===== src/rtl/conv_pkg.sv =====
// Shared types and helpers for the convolution bank router.
// Holds the state encoding, bank-count derivation and pointer wrap helper.
package conv_pkg;

    localparam int unsigned BITS_IMAGEN_DEF = 8;
    localparam int unsigned BITS_DATA_DEF   = 13;

    typedef enum logic [2:0] {
        ST_IDLE,
        ST_LOAD,
        ST_RUN,
        ST_DRAIN,
        ST_READOUT
    } state_t;

    function automatic int unsigned nbank(input int unsigned n, input int unsigned m_len);
        return n + m_len - 1;
    endfunction

    // Wrap a + b into [0, m); callers guarantee a < m and b <= m.
    function automatic int unsigned mod_add(input int unsigned a, input int unsigned b,
                                            input int unsigned m);
        int unsigned s;
        s = a + b;
        if (s >= m) s = s - m;
        return s;
    endfunction

endpackage


===== src/rtl/bank_window_mux.sv =====
// Registered rotation mux: NBANK bank pixels -> N lanes x M_LEN rows,
// row j of lane k taken from bank (base + k + j) mod NBANK.
module bank_window_mux
    import conv_pkg::*;
#(
    parameter int unsigned N           = 2,
    parameter int unsigned M_LEN       = 3,
    parameter int unsigned BITS_IMAGEN = BITS_IMAGEN_DEF,
    parameter int unsigned NBANK       = 4,
    parameter int unsigned BW          = 2
) (
    input  logic                              clk,
    input  logic                              rst,
    input  logic                              in_valid,
    input  logic [BW-1:0]                     base,
    input  logic [NBANK*BITS_IMAGEN-1:0]      mem_pix,
    output logic [N*M_LEN*BITS_IMAGEN-1:0]    win_data,
    output logic                              win_valid
);

    logic [BITS_IMAGEN-1:0]           pix     [NBANK];
    logic [BITS_IMAGEN-1:0]           win_arr [N*M_LEN];
    logic [N*M_LEN*BITS_IMAGEN-1:0]   win_nxt;

    for (genvar b = 0; b < NBANK; b++) begin : g_pix
        assign pix[b] = mem_pix[b*BITS_IMAGEN +: BITS_IMAGEN];
    end

    for (genvar w = 0; w < N*M_LEN; w++) begin : g_win
        assign win_nxt[w*BITS_IMAGEN +: BITS_IMAGEN] = win_arr[w];
    end

    always_comb begin
        logic [BW-1:0] bank;
        bank = '0;
        for (int unsigned w = 0; w < N*M_LEN; w++) win_arr[w] = '0;
        for (int unsigned k = 0; k < N; k++) begin
            for (int unsigned j = 0; j < M_LEN; j++) begin
                bank = BW'(mod_add(32'(base), k + j, NBANK));
                win_arr[k*M_LEN + j] = pix[bank];
            end
        end
    end

    always_ff @(posedge clk or posedge rst) begin
        if (rst) begin
            win_data  <= '0;
            win_valid <= 1'b0;
        end else begin
            win_valid <= in_valid;
            if (in_valid) win_data <= win_nxt;
        end
    end

endmodule


===== src/rtl/conv_bank_router.sv =====
// Bank load / window rotation / write-back / serial readout controller.
// Define CONV_BANK_ROUTER_SAT_EN to clamp result write-back to pixel range.
module conv_bank_router
    import conv_pkg::*;
#(
    parameter int unsigned N           = 2,
    parameter int unsigned M_LEN       = 3,
    parameter int unsigned BITS_IMAGEN = BITS_IMAGEN_DEF,
    parameter int unsigned BITS_DATA   = BITS_DATA_DEF,
    parameter int unsigned NB_ADDRESS  = 10
) (
    input  logic                                      i_CLK,
    input  logic                                      i_reset,
    input  logic                                      i_load,
    input  logic                                      i_sop,
    input  logic                                      i_eop,
    input  logic [NB_ADDRESS-1:0]                     i_imglen,
    input  logic                                      i_valid,
    input  logic [BITS_IMAGEN-1:0]                    i_data,
    input  logic                                      i_rd_en,
    input  logic [NB_ADDRESS-1:0]                     i_raddr,
    input  logic [NB_ADDRESS-1:0]                     i_waddr,
    input  logic                                      i_chblk,
    input  logic                                      i_conv_valid,
    input  logic [N*BITS_DATA-1:0]                    i_conv_data,
    input  logic [nbank(N, M_LEN)*BITS_DATA-1:0]      i_memdata,
    input  logic                                      i_rd_req,
    output logic [nbank(N, M_LEN)-1:0]                o_we,
    output logic [NB_ADDRESS-1:0]                     o_waddr,
    output logic [NB_ADDRESS-1:0]                     o_raddr,
    output logic [nbank(N, M_LEN)*BITS_DATA-1:0]      o_wdata,
    output logic [N*M_LEN*BITS_IMAGEN-1:0]            o_conv_data,
    output logic                                      o_conv_valid,
    output logic [BITS_DATA-1:0]                      o_rd_data,
    output logic                                      o_rd_valid,
    output logic                                      o_done,
    output logic                                      o_err
);

    localparam int unsigned NBANK = nbank(N, M_LEN);
    localparam int unsigned BW    = (NBANK > 1) ? $clog2(NBANK) : 1;
    localparam logic [BITS_DATA-1:0] PIX_MAX = BITS_DATA'((1 << BITS_IMAGEN) - 1);

    state_t                  state;
    logic [BW-1:0]           base, lptr, ridx;
    logic [NB_ADDRESS-1:0]   laddr, imglen, ro_addr;
    logic                    drain_cnt;
    logic                    rd_v1, rd_v2, ro_v1, ro_v2, done_p1, done_p2;
    logic [BW-1:0]           base_p1, base_p2, ro_bank_p1, ro_bank_p2;

    logic [BITS_DATA-1:0]    mem_word  [NBANK];
    logic [BITS_DATA-1:0]    lane_word [N];
    logic [BITS_DATA-1:0]    wdata_arr [NBANK];
    logic [NBANK*BITS_DATA-1:0]   wdata_nxt;
    logic [NBANK*BITS_IMAGEN-1:0] mem_pix;
    logic [NBANK-1:0]        we_nxt;
    logic [NB_ADDRESS-1:0]   waddr_nxt;
    logic                    res_fire, load_fire, load_ok, collide;

    function automatic logic [BITS_DATA-1:0] wb_word(input logic [BITS_DATA-1:0] v);
`ifdef CONV_BANK_ROUTER_SAT_EN
        if (v[BITS_DATA-1]) return '0;
        if (v > PIX_MAX) return PIX_MAX;
        return v;
`else
        return v;
`endif
    endfunction

    for (genvar b = 0; b < NBANK; b++) begin : g_bank
        assign mem_word[b] = i_memdata[b*BITS_DATA +: BITS_DATA];
        assign mem_pix[b*BITS_IMAGEN +: BITS_IMAGEN] = mem_word[b][BITS_IMAGEN-1:0];
        assign wdata_nxt[b*BITS_DATA +: BITS_DATA] = wdata_arr[b];
    end

    for (genvar k = 0; k < N; k++) begin : g_lane
        assign lane_word[k] = i_conv_data[k*BITS_DATA +: BITS_DATA];
    end

    // Shared write port: result write-back owns it, a coincident load stalls.
    always_comb begin
        logic [BW-1:0] bank;
        bank      = '0;
        we_nxt    = '0;
        waddr_nxt = o_waddr;
        collide   = 1'b0;
        for (int unsigned b = 0; b < NBANK; b++) wdata_arr[b] = '0;
        res_fire  = i_conv_valid && (state == ST_RUN);
        load_fire = i_valid && ((state == ST_LOAD) || (state == ST_RUN));
        load_ok   = load_fire && !res_fire;
        if (res_fire) begin
            waddr_nxt = i_waddr;
            for (int unsigned k = 0; k < N; k++) begin
                bank            = BW'(mod_add(32'(base), k, NBANK));
                we_nxt[bank]    = 1'b1;
                wdata_arr[bank] = wb_word(lane_word[k]);
                if (load_fire && (bank == lptr)) collide = 1'b1;
            end
        end else if (load_fire) begin
            waddr_nxt       = laddr;
            we_nxt[lptr]    = 1'b1;
            wdata_arr[lptr] = BITS_DATA'(i_data);
        end
    end

    always_ff @(posedge i_CLK or posedge i_reset) begin
        if (i_reset) begin
            state      <= ST_IDLE;
            base       <= '0;
            lptr       <= '0;
            laddr      <= '0;
            imglen     <= '0;
            ridx       <= '0;
            ro_addr    <= '0;
            drain_cnt  <= 1'b0;
            rd_v1      <= 1'b0;
            rd_v2      <= 1'b0;
            ro_v1      <= 1'b0;
            ro_v2      <= 1'b0;
            done_p1    <= 1'b0;
            done_p2    <= 1'b0;
            base_p1    <= '0;
            base_p2    <= '0;
            ro_bank_p1 <= '0;
            ro_bank_p2 <= '0;
            o_we       <= '0;
            o_waddr    <= '0;
            o_raddr    <= '0;
            o_wdata    <= '0;
            o_rd_data  <= '0;
            o_rd_valid <= 1'b0;
            o_done     <= 1'b0;
            o_err      <= 1'b0;
        end else begin
            o_we    <= we_nxt;
            o_waddr <= waddr_nxt;
            o_wdata <= wdata_nxt;
            if (collide) o_err <= 1'b1;

            rd_v1      <= 1'b0;
            ro_v1      <= 1'b0;
            done_p1    <= 1'b0;
            rd_v2      <= rd_v1;
            base_p2    <= base_p1;
            ro_v2      <= ro_v1;
            ro_bank_p2 <= ro_bank_p1;
            done_p2    <= done_p1;
            o_rd_valid <= ro_v2;
            o_done     <= done_p2;
            if (ro_v2) o_rd_data <= mem_word[ro_bank_p2];
            if (done_p2) o_err <= 1'b0;

            if (load_ok) begin
                if (laddr == imglen - NB_ADDRESS'(1)) begin
                    laddr <= '0;
                    lptr  <= BW'(mod_add(32'(lptr), 1, NBANK));
                end else begin
                    laddr <= laddr + NB_ADDRESS'(1);
                end
            end

            case (state)
                ST_IDLE: begin
                    if (i_sop) begin
                        state <= ST_RUN;
                    end else if (i_load) begin
                        state  <= ST_LOAD;
                        imglen <= i_imglen;
                        lptr   <= '0;
                        laddr  <= '0;
                    end
                end
                ST_LOAD: begin
                    if (i_sop)        state <= ST_RUN;
                    else if (!i_load) state <= ST_IDLE;
                end
                ST_RUN: begin
                    // Reads carry the pre-rotation base down the pipe.
                    if (i_rd_en) begin
                        o_raddr <= i_raddr;
                        rd_v1   <= 1'b1;
                        base_p1 <= base;
                    end
                    if (i_chblk) base <= BW'(mod_add(32'(base), N, NBANK));
                    if (i_eop) begin
                        state     <= ST_DRAIN;
                        drain_cnt <= 1'b0;
                    end
                end
                ST_DRAIN: begin
                    if (drain_cnt) begin
                        state   <= ST_READOUT;
                        ridx    <= '0;
                        ro_addr <= '0;
                    end else begin
                        drain_cnt <= 1'b1;
                    end
                end
                ST_READOUT: begin
                    if (i_rd_req) begin
                        o_raddr    <= ro_addr;
                        ro_v1      <= 1'b1;
                        ro_bank_p1 <= BW'(mod_add(32'(base), 32'(ridx), NBANK));
                        if (ro_addr == imglen - NB_ADDRESS'(1)) begin
                            ro_addr <= '0;
                            if (ridx == BW'(N - 1)) begin
                                done_p1 <= 1'b1;
                                state   <= ST_IDLE;
                            end else begin
                                ridx <= ridx + BW'(1);
                            end
                        end else begin
                            ro_addr <= ro_addr + NB_ADDRESS'(1);
                        end
                    end
                end
                default: state <= ST_IDLE;
            endcase
        end
    end

    bank_window_mux #(
        .N           (N),
        .M_LEN       (M_LEN),
        .BITS_IMAGEN (BITS_IMAGEN),
        .NBANK       (NBANK),
        .BW          (BW)
    ) u_mux (
        .clk       (i_CLK),
        .rst       (i_reset),
        .in_valid  (rd_v2),
        .base      (base_p2),
        .mem_pix   (mem_pix),
        .win_data  (o_conv_data),
        .win_valid (o_conv_valid)
    );

endmodule


===== config.mk =====
export PLATFORM = asap7
export DESIGN_NAME = conv_bank_router
export DESIGN_NICKNAME = d
export VERILOG_FILES = /design/src/rtl/conv_pkg.sv /design/src/rtl/bank_window_mux.sv /design/src/rtl/conv_bank_router.sv
export SDC_FILE = /design/constraint.sdc
export NUM_CORES = 1
export LEC_CHECK = 0
export ABC_AREA = 1
export BUFFER_PORTS_ARGS = -buffer_cell BUFx4_ASAP7_75t_R
export CAP_MARGIN = 20
export CORE_MARGIN = 1.2
export CORE_UTILIZATION = 52
export CORNER = BC
export DETAILED_ROUTE_END_ITERATION = 12
export PLACE_DENSITY_LB_ADDON = 0.15
export REMOVE_ABC_BUFFERS = 1
export SLEW_MARGIN = 30
export SYNTH_ARGS = -nofsm -noshare
export SYNTH_HDL_FRONTEND = slang
export SYNTH_SLANG_ARGS = --single-unit

===== constraint.sdc =====
# times in ps, capacitances in fF
create_clock -name i_CLK -period 385 [get_ports i_CLK]
set_input_delay 0 -clock i_CLK [delete_from_list [all_inputs] [get_ports i_CLK]]
set_output_delay 0 -clock i_CLK [all_outputs]
set_load 0.5 [all_outputs]

Word-level counts from Yosys, hierarchy flattened
Index checks and enable logic that the tools add are counted.

Flip-flop bits (word level): 195. Input bits: 126. Output and inout bits: 141.

Add/sub/neg operators: 20. Order comparisons: 26. Equality and inequality tests: 18. Muxes and demuxes: 92. Bitwise operators: 12. Reduce and logical (&&, ||, !) cells: 28.

Operators by type and width (number): $mux W10 (12); $mux W52 (2); $demux W13 S2 (3); $mux W13 (5); $bmux W8 S2 (4); $mux W8 (8); $and A47 B52 Y52 (1); $and A52 B52 Y52 (1); $bwmux W52 (1); $ge A3 B3 Y1 const B (15); $mux W2 (20); $pmux W10 S2 (2); $mux W3 (9); $bmux W13 S2 (1); $not A2 Y3 (8); $add A10 B1 Y10 const B (2); $eq A10 B10 Y1 (2); $sub A2 B1 Y2 const B (9); $mux W1 (17); $pmux W3 S5 (1); $ne A2 B2 Y1 const B (7); $logic_and A1 B1 Y1 (11); $reduce_bool A2 Y1 (5); $sub A10 B1 Y10 const B (1); other kinds (27) (49).

Logic depth before layout (Yosys ltp)
Gate-level depths: netlist (run 1).

Depth after elaboration: 11. Gate-level depth with buffers: 14. Mapped depth without buffers: 13.

Modules after synthesis
A second synthesis (run 1) with hierarchy kept.

Cell total of the unflattened synthesis: 1116. Area total of the unflattened synthesis: 150.728 um^2.

By module, submodules not included: conv_bank_router (times used 1, cells each 784, area an instance 112.004 um^2); bank_window_mux (times used 1, cells each 332, area an instance 38.724 um^2).

Least setup slack after synthesis (run 1)
Ideal clock, no wire load.

Path kind: flip-flop to flip-flop. Start: reg state[1]. End: reg laddr[7]. Setup time: 14.7 ps. Arrival time: 261.9 ps. Required time: 370.3 ps. Setup slack: 108.3 ps. Stages on the path, launching flop included: 12. Path buffers: 0. Period minus slack after synthesis: 276.7 ps. Cell sequence: DFFASRHQNx1 > INVx2 > AND3x1 > OAI21x1 > NOR3x1 > NAND2x2 > NOR2x2 > NAND2x1 > NOR2x2 > AND2x2 > XOR2x2 > NOR2x2.

Word-level cells in the longest chain between the ends: 8. Elaborated cells between the ends (all ways): 12. Those cells by class: eq/ne: 2; mux: 4; reduce/logical: 6.

RTL lines: from (decl) (line conv_bank_router.sv:44) `state_t state;`; from (signal assigned) (line conv_bank_router.sv:108) `state <= ST_IDLE;`; from (signal assigned) (line conv_bank_router.sv:165) `state <= ST_RUN;`; from (signal assigned) (line conv_bank_router.sv:167) `state <= ST_LOAD;`; $eq A3 B1 Y1 or $eq A3 B2 Y1 (tied branches) (line conv_bank_router.sv:89, conv_bank_router.sv:88); $logic_or A1 B1 Y1 or $logic_and A1 B1 Y1 (tied branches) (line conv_bank_router.sv:89, conv_bank_router.sv:88); $logic_and A1 B1 Y1 or $logic_not A1 Y1 (tied branches) (line conv_bank_router.sv:89, conv_bank_router.sv:90); $logic_and A1 B1 Y1 (line conv_bank_router.sv:90) `load_ok = load_fire && !res_fire;`; $mux W10 (line conv_bank_router.sv:153) `if (load_ok) begin`; $mux W10 (line conv_bank_router.sv:166) `end else if (i_load) begin`; $mux W10 (line conv_bank_router.sv:164) `if (i_sop) begin`; $mux W10 (*) (line conv_bank_router.sv:162) `case (state)`; to (signal assigned) (line conv_bank_router.sv:158) `laddr <= laddr + NB_ADDRESS'(1);`; to (decl) (line conv_bank_router.sv:46) `logic [NB_ADDRESS-1:0] laddr, imglen, ro_addr;`.

Every way passes the cells marked *; elsewhere a longest branch is shown, timed or not. A chain may end at the register's enable or synchronous reset.

==> run_results.csv, run 1 <==
group,metric,value,unit
outcome,status,"finished clean",
critical_path,worstSetupEndpointType,"flip-flop",
place,hpwlAfterDp,2.38,mm
critical_path,slowest_delay,59,ps
clock_tree,clockBufferDepth,2,
floorplan,dieArea,357,µm²
critical_path,crit_slowest_cell,"DFFASRHQNx1",
power,p_leak,0.115,µW
clock_tree,clk_pin_slew,19,ps
global_route,grt_overflow,0,
critical_path,cp_common_cell,"BUFx2",
clock_tree,cts_tree,"built",
logic_synthesis,yosysUniqueCellTypes,35,
final_layout,fin_area,221,µm²
timing,slew_violations,0,
timing,rsz0062_at_grt,"false",
logic_synthesis,syn_area,142,µm²
timing,setup_tns,0,ps
floorplan,core_area,266,µm²
clock_tree,cts_setup_buffers,0,
final_layout,layout_commonest_cell,"BUFx2",
critical_path,regToRegEndpoint,"o_wdata[32]",
power,ir_drop,8.56,mV
detailed_routing,via_count,13300,
timing,finClkSkew,5.43,ps
critical_path,critPathBufInv,5,
worst_hold_path,hold_path_depth,6,
logic_synthesis,synth_seq_area_share,47.1,%
floorplan,die_h,18.9,µm
detailed_routing,dr.pass1.iters,4,
clock_tree,numCtsBuffers,17,
logic_synthesis,synthCells,995,
final_layout,mostFrequentLayoutCells,"BUFx2 (526), BUFx4 (267), INVx1 (192), DFFASRHQNx1 (176), TIEHIx1 (176)",
detailed_routing,drtAntennaViolNets,0,
worst_hold_path,worstHoldEndpoint,"o_wdata[33]",
clock_tree,worst_skew_pair.late_latency,65,ps
global_route,grt_usage,11.9,%
clock_tree,clock_sinks,176,
final_layout,layout-drive-gt1-share,50.1,%
place,numPortBuffers,266,
worst_hold_path,hold_path_class,"primary input to flip-flop",
critical_path,crit_chain,"INVx2, NOR2x1, AND3x1, BUFx3, NOR2x1, AND3x1, AO32x1, BUFx2, BUFx2, BUFx2",
timing,setup_viol,0,
detailed_routing,wl_per_cell,2.00,µm
floorplan,rows,60,
power,powerDensity,16900,nW/µm²
clock_tree,root_buffer,"BUFx4",
critical_path,reg2reg_from,"state[2]",
timing,max_slew_margin,54.2,%
logic_synthesis,synth-seq-cells,176,
timing,finalHoldViolations,0,
global_route,grt_pass1_vias,11300,
detailed_routing,vias_per_cell,6.48,
final_layout,antennaDiodeCount,0,
detailed_routing,totalWireLength,4.12,mm
place,place_ws,61.6,ps
critical_path,start_kind,"flip-flop",
timing,fmax,3000,MHz
critical_path,worstPathArrival,393,ps
run,maxCapViolations,0,
place,dp_cells,1499,
floorplan,ios,267,
timing,tightest_slew,147,ps
critical_path,cp.required,444,ps
critical_path,critical-path-top-delay-family,"simple AND/OR/NAND/NOR gates",
clock_tree,ctsHtreeMaxLevel,4,
worst_hold_path,worstHoldStart,"i_conv_data[7]",
detailed_routing,drc,0,
logic_synthesis,syn_avg_cell_area,0.142,µm²
critical_path,worstSetupPathType,"flip-flop to flip-flop",
critical_path,critPathMaxFanout,47,
floorplan,dieWidth,18.9,µm
global_route,grt_pass1_wl,5.62,mm
critical_path,r2r_setup_slack,51,ps
place,gp_congestion,0.555,
logic_synthesis,yosysWarningCount,1,
critical_path,r2r_cells,10,
timing,min_period,334,ps
final_layout,syn_to_final_growth,56.2,%
final_layout,fin_cells,2057,
detailed_routing,drtIter0Drc,263,
timing,fin_crit_sh,86.7,%
timing,setup_ws,51.2,ps
global_route,grt_max_degree,61,
place,place_area,176,µm²
floorplan,start_util,53.3,%
final_layout,design.final.nets,2050,
[layer usage]
layer / wire, µm / track usage [%]
M5: 210 / 4.07
M7: 0 / 0
M4: 429 / 2.46
M6: 0 / 0
M2: 1210 / 25.2
M3: 2260 / 26.1
[worst max-delay path by stage]
stage | from | to | slack, ps | cells past startpoint
floorplan | state[2] | laddr[7] | 6 | 11
global placement | imglen[0] | laddr[4] | 67 | 12
detailed placement | imglen[0] | laddr[4] | 62 | 12
CTS | imglen[0] | laddr[9] | 59 | 12
global route | state[2] | o_wdata[32] | 38 | 10
finish | state[2] | o_wdata[32] | 51 | 10
[logic make-up (layout without fill, tap and decap cells)]
family                 Yosys count  in the layout  synth area share, %
AO/OA/AOI/OAI                  290            290                 23.1
buffers and inverters          267           1034                 9.99
AND/OR/NAND/NOR                245            245                 17.9
flip-flops                     176            176                 47.1
XOR/XNOR                        16             16                 1.81
other                            1            176               0.0309
[sequential cells by signal, indices dropped and copies added (netlist names), 2 cells and up]
signal,cells
o_raddr,10
laddr,10
o_wdata,52
o_we,4
ridx,2
u_mux.win_data,32
state,3
o_waddr,10
lptr,2
ro_addr,10
ro_bank_p1,2
imglen,10
ro_bank_p2,2
o_rd_data,13
[stage by stage]
step / utilization [%] / hold slack, ps / total power [µW]
6_report: 83.2 / 3.27 / 3750
5_1_grt: 83.2 / 0.173 / 3870
4_1_cts: 77.3 / -42.5 / 3600
3_5_place_dp: 66.1 / 18.4 / 2790
3_3_place_gp: 66.1 / 18.4 / 2770
2_1_floorplan: - / -0.109 / 2290
[Yosys cell counts, drive strengths merged]
master | count | share of area [%]
NAND3 | 15 | 1.8
OR4 | 2 | 0.14
AO21 | 57 | 3.5
AOI211 | 10 | 1.2
AO32 | 36 | 3.0
TIEHI | 1 | 0.031
OR2 | 1 | 0.062
AOI21 | 54 | 4.4
OAI21 | 24 | 2.0
AND3 | 52 | 3.2
AO22 | 6 | 0.56
XNOR2 | 4 | 0.45
DFFASRHQN | 176 | 47
NAND2 | 79 | 5.2
INV | 197 | 6.1
AND2 | 15 | 0.93
AO221 | 1 | 0.10
OA21 | 69 | 5.0
XOR2 | 12 | 1.4
NOR2 | 68 | 4.5
NOR3 | 11 | 1.9
OA211 | 1 | 0.082
AOI22 | 32 | 3.3
AND5 | 2 | 0.16
BUF | 70 | 3.9
[power by group]
| part | switching, µW | leakage, µW | internal, µW |
|---|---|---|---|
| sequential | 212 | 0.0191 | 870 |
| clock | 331 | 0.00492 | 287 |
| combinational | 942 | 0.0914 | 1110 |
[timing repair]
item                                   CTS  global route
endpoints found under the hold margin  199           174
gates resized for setup                  0             0
hold buffers                           308           218
[worst min-delay path, cell delays in order]
cell and delay (ps):
BUFx2 11, BUFx2 12, BUFx4 17, BUFx2 14, AO32x1 16, BUFx2 13
[cell type report]
class	instances	area [µm²]
repair buffers	805	66.8
flip-flops and latches	176	66.7
multi-input cells	551	60.7
fillers	1068	44.6
inverters	197	8.70
tie cells	176	7.70
clock inverters	15	3.81
well taps	120	3.50
clock buffers	17	3.37
Power figures use the tool's default switching activity.
==> run 2: changes to the inputs <==
Settings changed: SYNTH_HIERARCHICAL from default to 1, SYNTH_MINIMUM_KEEP_SIZE from default to 0.
==> run_results.csv, run 2 <==
group,metric,value,unit
outcome,status,"finished clean",
clock_tree,numCtsBuffers,17,
timing,setup_viol,0,
critical_path,r2r_setup_slack,65,ps
worst_hold_path,hold_path_class,"primary input to flip-flop",
power,ir_drop,5.51,mV
detailed_routing,m2Wirelength,1.29,mm
final_layout,syn_to_final_growth,49.6,%
power,powerDensity,17100,nW/µm²
timing,fmax,3130,MHz
logic_synthesis,synthFlopType,"DFFASRHQNx1",
final_layout,design.final.nets,2111,
run,maxCapViolations,0,
detailed_routing,dr.pass1.iters,4,
clock_tree,clk_pin_slew,15,ps
critical_path,worstSetupPathType,"flip-flop to flip-flop",
worst_hold_path,worstHoldEndpoint,"u_mux/win_data[25]",
global_route,grt_usage,12.6,%
floorplan,dieWidth,19.4,µm
logic_synthesis,ys_top_cells_by_area,"DFFASRHQNx1 (44%), NAND2x1 (9.9%), AOI21x1 (6.2%), INVx1 (5.8%), NOR2x1 (4.9%)",
timing,max_slew_margin,51.0,%
detailed_routing,via_count,13700,
final_layout,fin_area,225,µm²
floorplan,start_util,53.1,%
critical_path,cp.required,435,ps
clock_tree,clockBufferDepth,2,
timing,tightest_slew,157,ps
detailed_routing,wl_m3,2.35,mm
critical_path,r2r_cells,11,
global_route,grt_overflow,0,
timing,slew_violations,0,
power,p_total,3840,µW
clock_tree,ctsHtreeMaxLevel,4,
timing,min_period,320,ps
critical_path,reg2reg_from,"imglen[0]",
logic_synthesis,syn_avg_cell_area,0.135,µm²
logic_synthesis,synth_seq_area_share,44.3,%
power,p_leak,0.119,µW
place,gp_congestion,0.556,
critical_path,critPathMaxFanout,10,
final_layout,fin_cells,2121,
final_layout,layout-drive-gt1-share,45.8,%
detailed_routing,drc,0,
floorplan,dieArea,377,µm²
final_layout,num-fill-cells,1232,
place,hpwlAfterDp,2.55,mm
final_layout,mostFrequentLayoutCells,"BUFx2 (469), BUFx4 (267), INVx1 (200), DFFASRHQNx1 (176), TIEHIx1 (176)",
clock_tree,clock_sinks,176,
detailed_routing,vias_per_cell,6.48,
critical_path,worstSetupEndpointType,"flip-flop",
clock_tree,worst_skew_pair.late_latency,65,ps
logic_synthesis,yosysUniqueCellTypes,37,
clock_tree,cts_resized,0,
timing,rsz0062_at_grt,"false",
timing,fin_crit_sh,83.0,%
timing,setup_tns,0,ps
logic_synthesis,synth_common_cells,"INVx1 (201), DFFASRHQNx1 (176), NAND2x1 (171)",
detailed_routing,drtIter0Drc,266,
final_layout,layout_commonest_cell,"BUFx2",
critical_path,regToRegEndpoint,"laddr[5]",
final_layout,fin_util,79.4,%
detailed_routing,drtAntennaViolNets,0,
timing,finalHoldViolations,0,
floorplan,die_h,19.4,µm
timing,finClkSkew,5.19,ps
critical_path,start_kind,"flip-flop",
final_layout,antennaDiodeCount,0,
clock_tree,root_buffer,"BUFx4",
clock_tree,cts_tree,"built",
critical_path,worstPathArrival,369,ps
global_route,grt_max_degree,144,
final_layout,largest_reg_flops,52,
worst_hold_path,worstHoldStart,"i_memdata[14]",
final_layout,reg.largest.list,"o_wdata (52), u_mux/win_data (32), o_rd_data (13)",
floorplan,core_area,284,µm²
place,dp_cells,1617,
logic_synthesis,synth.most_common_cell,"INVx1",
place,numPortBuffers,266,
logic_synthesis,synth_largest_area_cell,"DFFASRHQNx1",
worst_hold_path,hold_path_depth,7,
final_layout,regMostFlops,"o_wdata",
logic_synthesis,syn_area,151,µm²
floorplan,rows,62,
detailed_routing,wl_per_cell,2.04,µm
global_route,grt_pass1_vias,12400,
logic_synthesis,yosysWarningCount,33,
logic_synthesis,synth-seq-cells,176,
logic_synthesis,yosysTopAreaCellShare,44.3,%
logic_synthesis,synthCells,1116,
logic_synthesis,async_flop_share,100,%
detailed_routing,totalWireLength,4.32,mm
floorplan,ios,267,
global_route,grt_pass1_wl,6.21,mm
place,place_area,184,µm²
detailed_routing,wl_m4,449,µm
[run 2: cell types whose count changed after synthesis, moves of 4 or more]
cell     change
AND3x1       -6
INVx1        +8
OAI21x1      -7
AND4x1       +4
AND3x2       +6
AOI21x1     +26
BUFx6f       +4
NOR2x1      +24
AOI22x1     -32
XOR2x2       +8
AND2x2       -5
NAND2x1     +99
[run 2: timing repair]
item / 4_1_cts / 5_1_grt
setup buffers: 0 / 0
hold buffers: 332 / 137
endpoints found under the hold margin: 241 / 183
[run 2: layer usage]
| metal | vias up | global-route usage [%] | share of wire, % |
|---|---|---|---|
| M3 | 1166 | 28.2 | 54 |
| M4 | 235 | 3.33 | 10 |
| M1 | 5083 | - | - |
| M7 | - | 0 | 0 |
| M5 | 2 | 4.19 | 5.4 |
| M6 | 0 | 0 | 0 |
| M2 | 7261 | 25.5 | 30 |
[run 2: worst max-delay path: stages, from the launching register on]
cell and delay, ps:
DFFASRHQNx1 72, NAND2x2 37, NOR2x2 24, NAND3x2 21
OAI21x1 20, NAND2x2 15, XOR2x1 19, NOR3x1 16
NAND2x2 16, OAI21x1 9, BUFx3 31, AOI21x1 16
[run 2: stage by stage]
step | setup WS [ps] | hold slack, ps
after detailed placement | 71.9 | 18.4
after CTS | 67.8 | -26.7
final | 65.5 | 0.768
after global routing | 54.1 | -0.399
after global placement | 76.7 | 18.2
after floorplan | 16.2 | -0.109
[run 2: cells by family (layout without fill, tap and decap cells)]
group	after synthesis	in the layout	synth area share (%)
other cells	3	177	0.0871
buf+inv	276	983	9.88
xor+xnor	25	25	2.69
flops	176	176	44.3
simple gates	359	359	22.9
compound gates	277	277	20.1
[run 2: worst max path at each step]
stage | startpoint | endpoint | slack, ps | depth (start not counted)
after global routing | imglen[0] | laddr[5] | 54 | 11
after floorplan | state[2] | laddr[5] | 16 | 7
after detailed placement | imglen[0] | laddr[9] | 72 | 11
after global placement | imglen[0] | laddr[5] | 77 | 11
final | imglen[0] | laddr[5] | 65 | 11
after CTS | imglen[0] | laddr[5] | 68 | 11
[run 2: power by group]
| part | internal (µW) | switching [µW] |
|---|---|---|
| combinational | 1130 | 1100 |
| sequential | 889 | 147 |
| clock | 276 | 304 |
[run 2: area by class of cell]
class	instances	area [µm²]	area share (%)
multi-input combinational	661	69.0	30.6
sequential	176	66.7	29.6
timing repair buffer	749	63.3	28.1
inverter	203	8.98	3.98
tie	177	7.74	3.43
tap	124	3.62	1.60
clock buffer	17	3.37	1.49
clock inverter	14	2.74	1.22
==> run 3: changes to the inputs <==
Settings changed: ABC_AREA 1 to 0.
Clock period 385 ps to 330 ps, I/O delays scaled along.
==> run_results.csv, run 3 <==
group,metric,value,unit
detailed_routing,dr.pass1.iters,4,
critical_path,crit_slowest_cell,"DFFASRHQNx1",
logic_synthesis,syn_avg_cell_area,0.151,µm²
clock_tree,cts_tree,"built",
global_route,grt_pass1_vias,12000,
critical_path,worstPathArrival,344,ps
timing,min_period,285,ps
detailed_routing,wl_per_cell,2.01,µm
clock_tree,clockBufferDepth,2,
final_layout,largest_reg_flops,52,
logic_synthesis,synth_seq_area_share,42.8,%
power,powerDensity,19200,nW/µm²
timing,slew_violations,0,
detailed_routing,drtIter0Drc,252,
floorplan,dieArea,389,µm²
critical_path,critPathBufInv,0,
logic_synthesis,yosysTopAreaCellShare,42.8,%
run,maxCapViolations,0,
power,clkPwrFrac,16.5,%
clock_tree,cts_hold_buf,314,
power,power.switching,1640,µW
final_layout,regMostFlops,"o_wdata",
timing,finalHoldViolations,0,
clock_tree,cts_resized,0,
place,gp_congestion,0.533,
final_layout,reg.largest.list,"o_wdata (52), u_mux/win_data (32), o_rd_data (13)",
power,pwr-share-comb,54.9,%
timing,rsz0062_at_grt,"false",
power,ir_drop,7.17,mV
global_route,grt_pass1_wl,5.89,mm
floorplan,die_h,19.7,µm
final_layout,fin_area,232,µm²
critical_path,worstSetupPathType,"flip-flop to flip-flop",
detailed_routing,drc,0,
final_layout,layout-drive-gt1-share,56.9,%
worst_hold_path,hold_path_class,"primary input to flip-flop",
global_route,grt_overflow,0,
final_layout,fin_cells,2052,
final_layout,antennaDiodeCount,0,
critical_path,slowest_delay,63,ps
logic_synthesis,ys_top_cells_by_area,"DFFASRHQNx1 (43%), AO211x2 (9.7%), INVx1 (5.4%), AO31x2 (5.2%), AND2x2 (3.6%)",
critical_path,worstSetupEndpointType,"flip-flop",
detailed_routing,drtAntennaViolNets,0,
logic_synthesis,yosysUniqueCellTypes,43,
global_route,grt_usage,11.6,%
final_layout,layout_commonest_cell,"BUFx2",
floorplan,ios,267,
timing,setup_viol,0,
floorplan,start_util,53.2,%
power,p_leak,0.119,µW
timing,max_slew_margin,54.2,%
logic_synthesis,synth-seq-cells,176,
final_layout,syn_to_final_growth,49.0,%
timing,setup_tns,0,ps
place,place_area,189,µm²
final_layout,design.final.nets,2039,
detailed_routing,totalWireLength,4.13,mm
power,internal_power,2830,µW
outcome,status,"finished clean",
timing,fin_crit_sh,86.5,%
power,switching_share,36.6,%
logic_synthesis,syn_area,156,µm²
final_layout,mostFrequentLayoutCells,"BUFx2 (483), BUFx4 (267), INVx1 (189), DFFASRHQNx1 (176), TIEHIx1 (176)",
clock_tree,worst_skew_pair.late_latency,66,ps
logic_synthesis,synth.most_common_cell,"INVx1",
critical_path,critPathMaxFanout,8,
global_route,grt_max_degree,73,
place,hpwlAfterDp,2.49,mm
critical_path,crit_chain,"AND4x2, AND3x1, XNOR2x2, XNOR2x2, OR4x1, OA21x2, AND2x2",
clock_tree,clock_sinks,176,
logic_synthesis,async_flop_share,100,%
critical_path,start_kind,"flip-flop",
logic_synthesis,synth_common_cells,"INVx1 (191), DFFASRHQNx1 (176), BUFx2 (66)",
floorplan,dieWidth,19.7,µm
critical_path,cp_common_cell,"XNOR2x2",
place,numPortBuffers,266,
floorplan,core_area,293,µm²
critical_path,critical-path-top-delay-family,"simple AND/OR/NAND/NOR gates",
logic_synthesis,yosysWarningCount,33,
floorplan,rows,63,
logic_synthesis,synthCells,1036,
timing,fmax,3500,MHz
timing,tightest_slew,146,ps
clock_tree,root_buffer,"BUFx4",
detailed_routing,vias_per_cell,6.49,
logic_synthesis,synthFlopType,"DFFASRHQNx1",
logic_synthesis,synth_largest_area_cell,"DFFASRHQNx1",
clock_tree,numCtsBuffers,17,
detailed_routing,via_count,13300,
timing,finClkSkew,6.45,ps
power,p_seq_share,28.6,%
clock_tree,ctsHtreeMaxLevel,4,
clock_tree,cts_setup_buffers,0,
clock_tree,clk_pin_slew,17,ps
critical_path,cp.required,388,ps
place,dp_cells,1534,
## run 3: changes by cell type in the layout (fill, tap and decap cells not counted), sizes merged, moves of 23 or more
| cell | previous run | this run |
|---|---|---|
| AND2 | 10 | 66 |
| AND3 | 52 | 29 |
| AO21 | 57 | 25 |
| AO211 | 0 | 65 |
| AO31 | 0 | 35 |
| AOI21 | 80 | 15 |
| NAND2 | 178 | 60 |
| NOR2 | 89 | 43 |
| OA21 | 69 | 26 |
| OA211 | 1 | 43 |
| OR3 | 1 | 31 |
## run 3: per-stage QoR
stage / worst slack, ps / hold slack [ps] / utilization, % / power, µW
after floorplan: 25.6 / -0.666 / - / 2680
after global placement: 51.8 / 17.7 / 64.5 / 3310
after detailed placement: 49.4 / 17.7 / 64.5 / 3330
after CTS: 45.3 / -29.3 / 74.9 / 4280
after global routing: 38.2 / 0.208 / 79.3 / 4610
final: 44.6 / 1.92 / 79.3 / 4470
## run 3: per-layer routing
layer	vias to the layer above	global-route usage [%]	wire length [µm]
M6	0	0	0
M1	5029	-	-
M7	-	0	0
M5	0	4.41	236
M4	213	2.34	330
M2	7216	23.5	1290
M3	859	26.1	2260
## run 3: cells by family after synthesis
kind of cell | share of synthesized area [%]
flops | 42.8
compound gates | 28.4
other cells | 0.0841
buf+inv | 9.76
xor+xnor | 3.61
simple gates | 15.3
## run 3: final timing paths
| check | startpoint | endpoint | slack (ps) | cells past startpoint |
|---|---|---|---|---|
| worst max-delay path | imglen[0] | laddr[4] | 45 | 7 |
| worst min-delay path | i_conv_valid | o_we[3] | 2 | 4 |
| worst max register to register | imglen[0] | laddr[4] | 45 | 7 |
| worst min register to register | done_p1 | done_p2 | 28 | 1 |
| max in group asynchronous | i_reset | base_p1[1] | 246 | 7 |
| min in group asynchronous | i_reset | u_mux/win_valid | 4 | 7 |
## run 3: final cells by class
class	count	area [µm²]
Multi-Input combinational cell	581	73.9
Sequential cell	176	66.7
Timing Repair Buffer	767	64.5
Fill cell	1242	60.6
Inverter	193	8.53
Tie cell	177	7.74
Clock inverter	15	4.01
Tap cell	126	3.67
Clock buffer	17	3.37
## run 3: power groups by stage
stage / clock, µW / combinational [µW] / sequential (µW)
finish: 737 / 2450 / 1280
global route: 764 / 2550 / 1290
CTS: 735 / 2270 / 1270
detailed placement: 0 / 2040 / 1290
global placement: 0 / 2030 / 1280
floorplan: 0 / 1360 / 1330
## run 3: worst register-to-register path: cells and delay by family, from the launching register on
| kind | cells | stage delay [ps] |
|---|---|---|
| simple gates | 4 | 132 |
| xor+xnor | 2 | 51 |
| flops | 1 | 63 |
| compound gates | 1 | 34 |
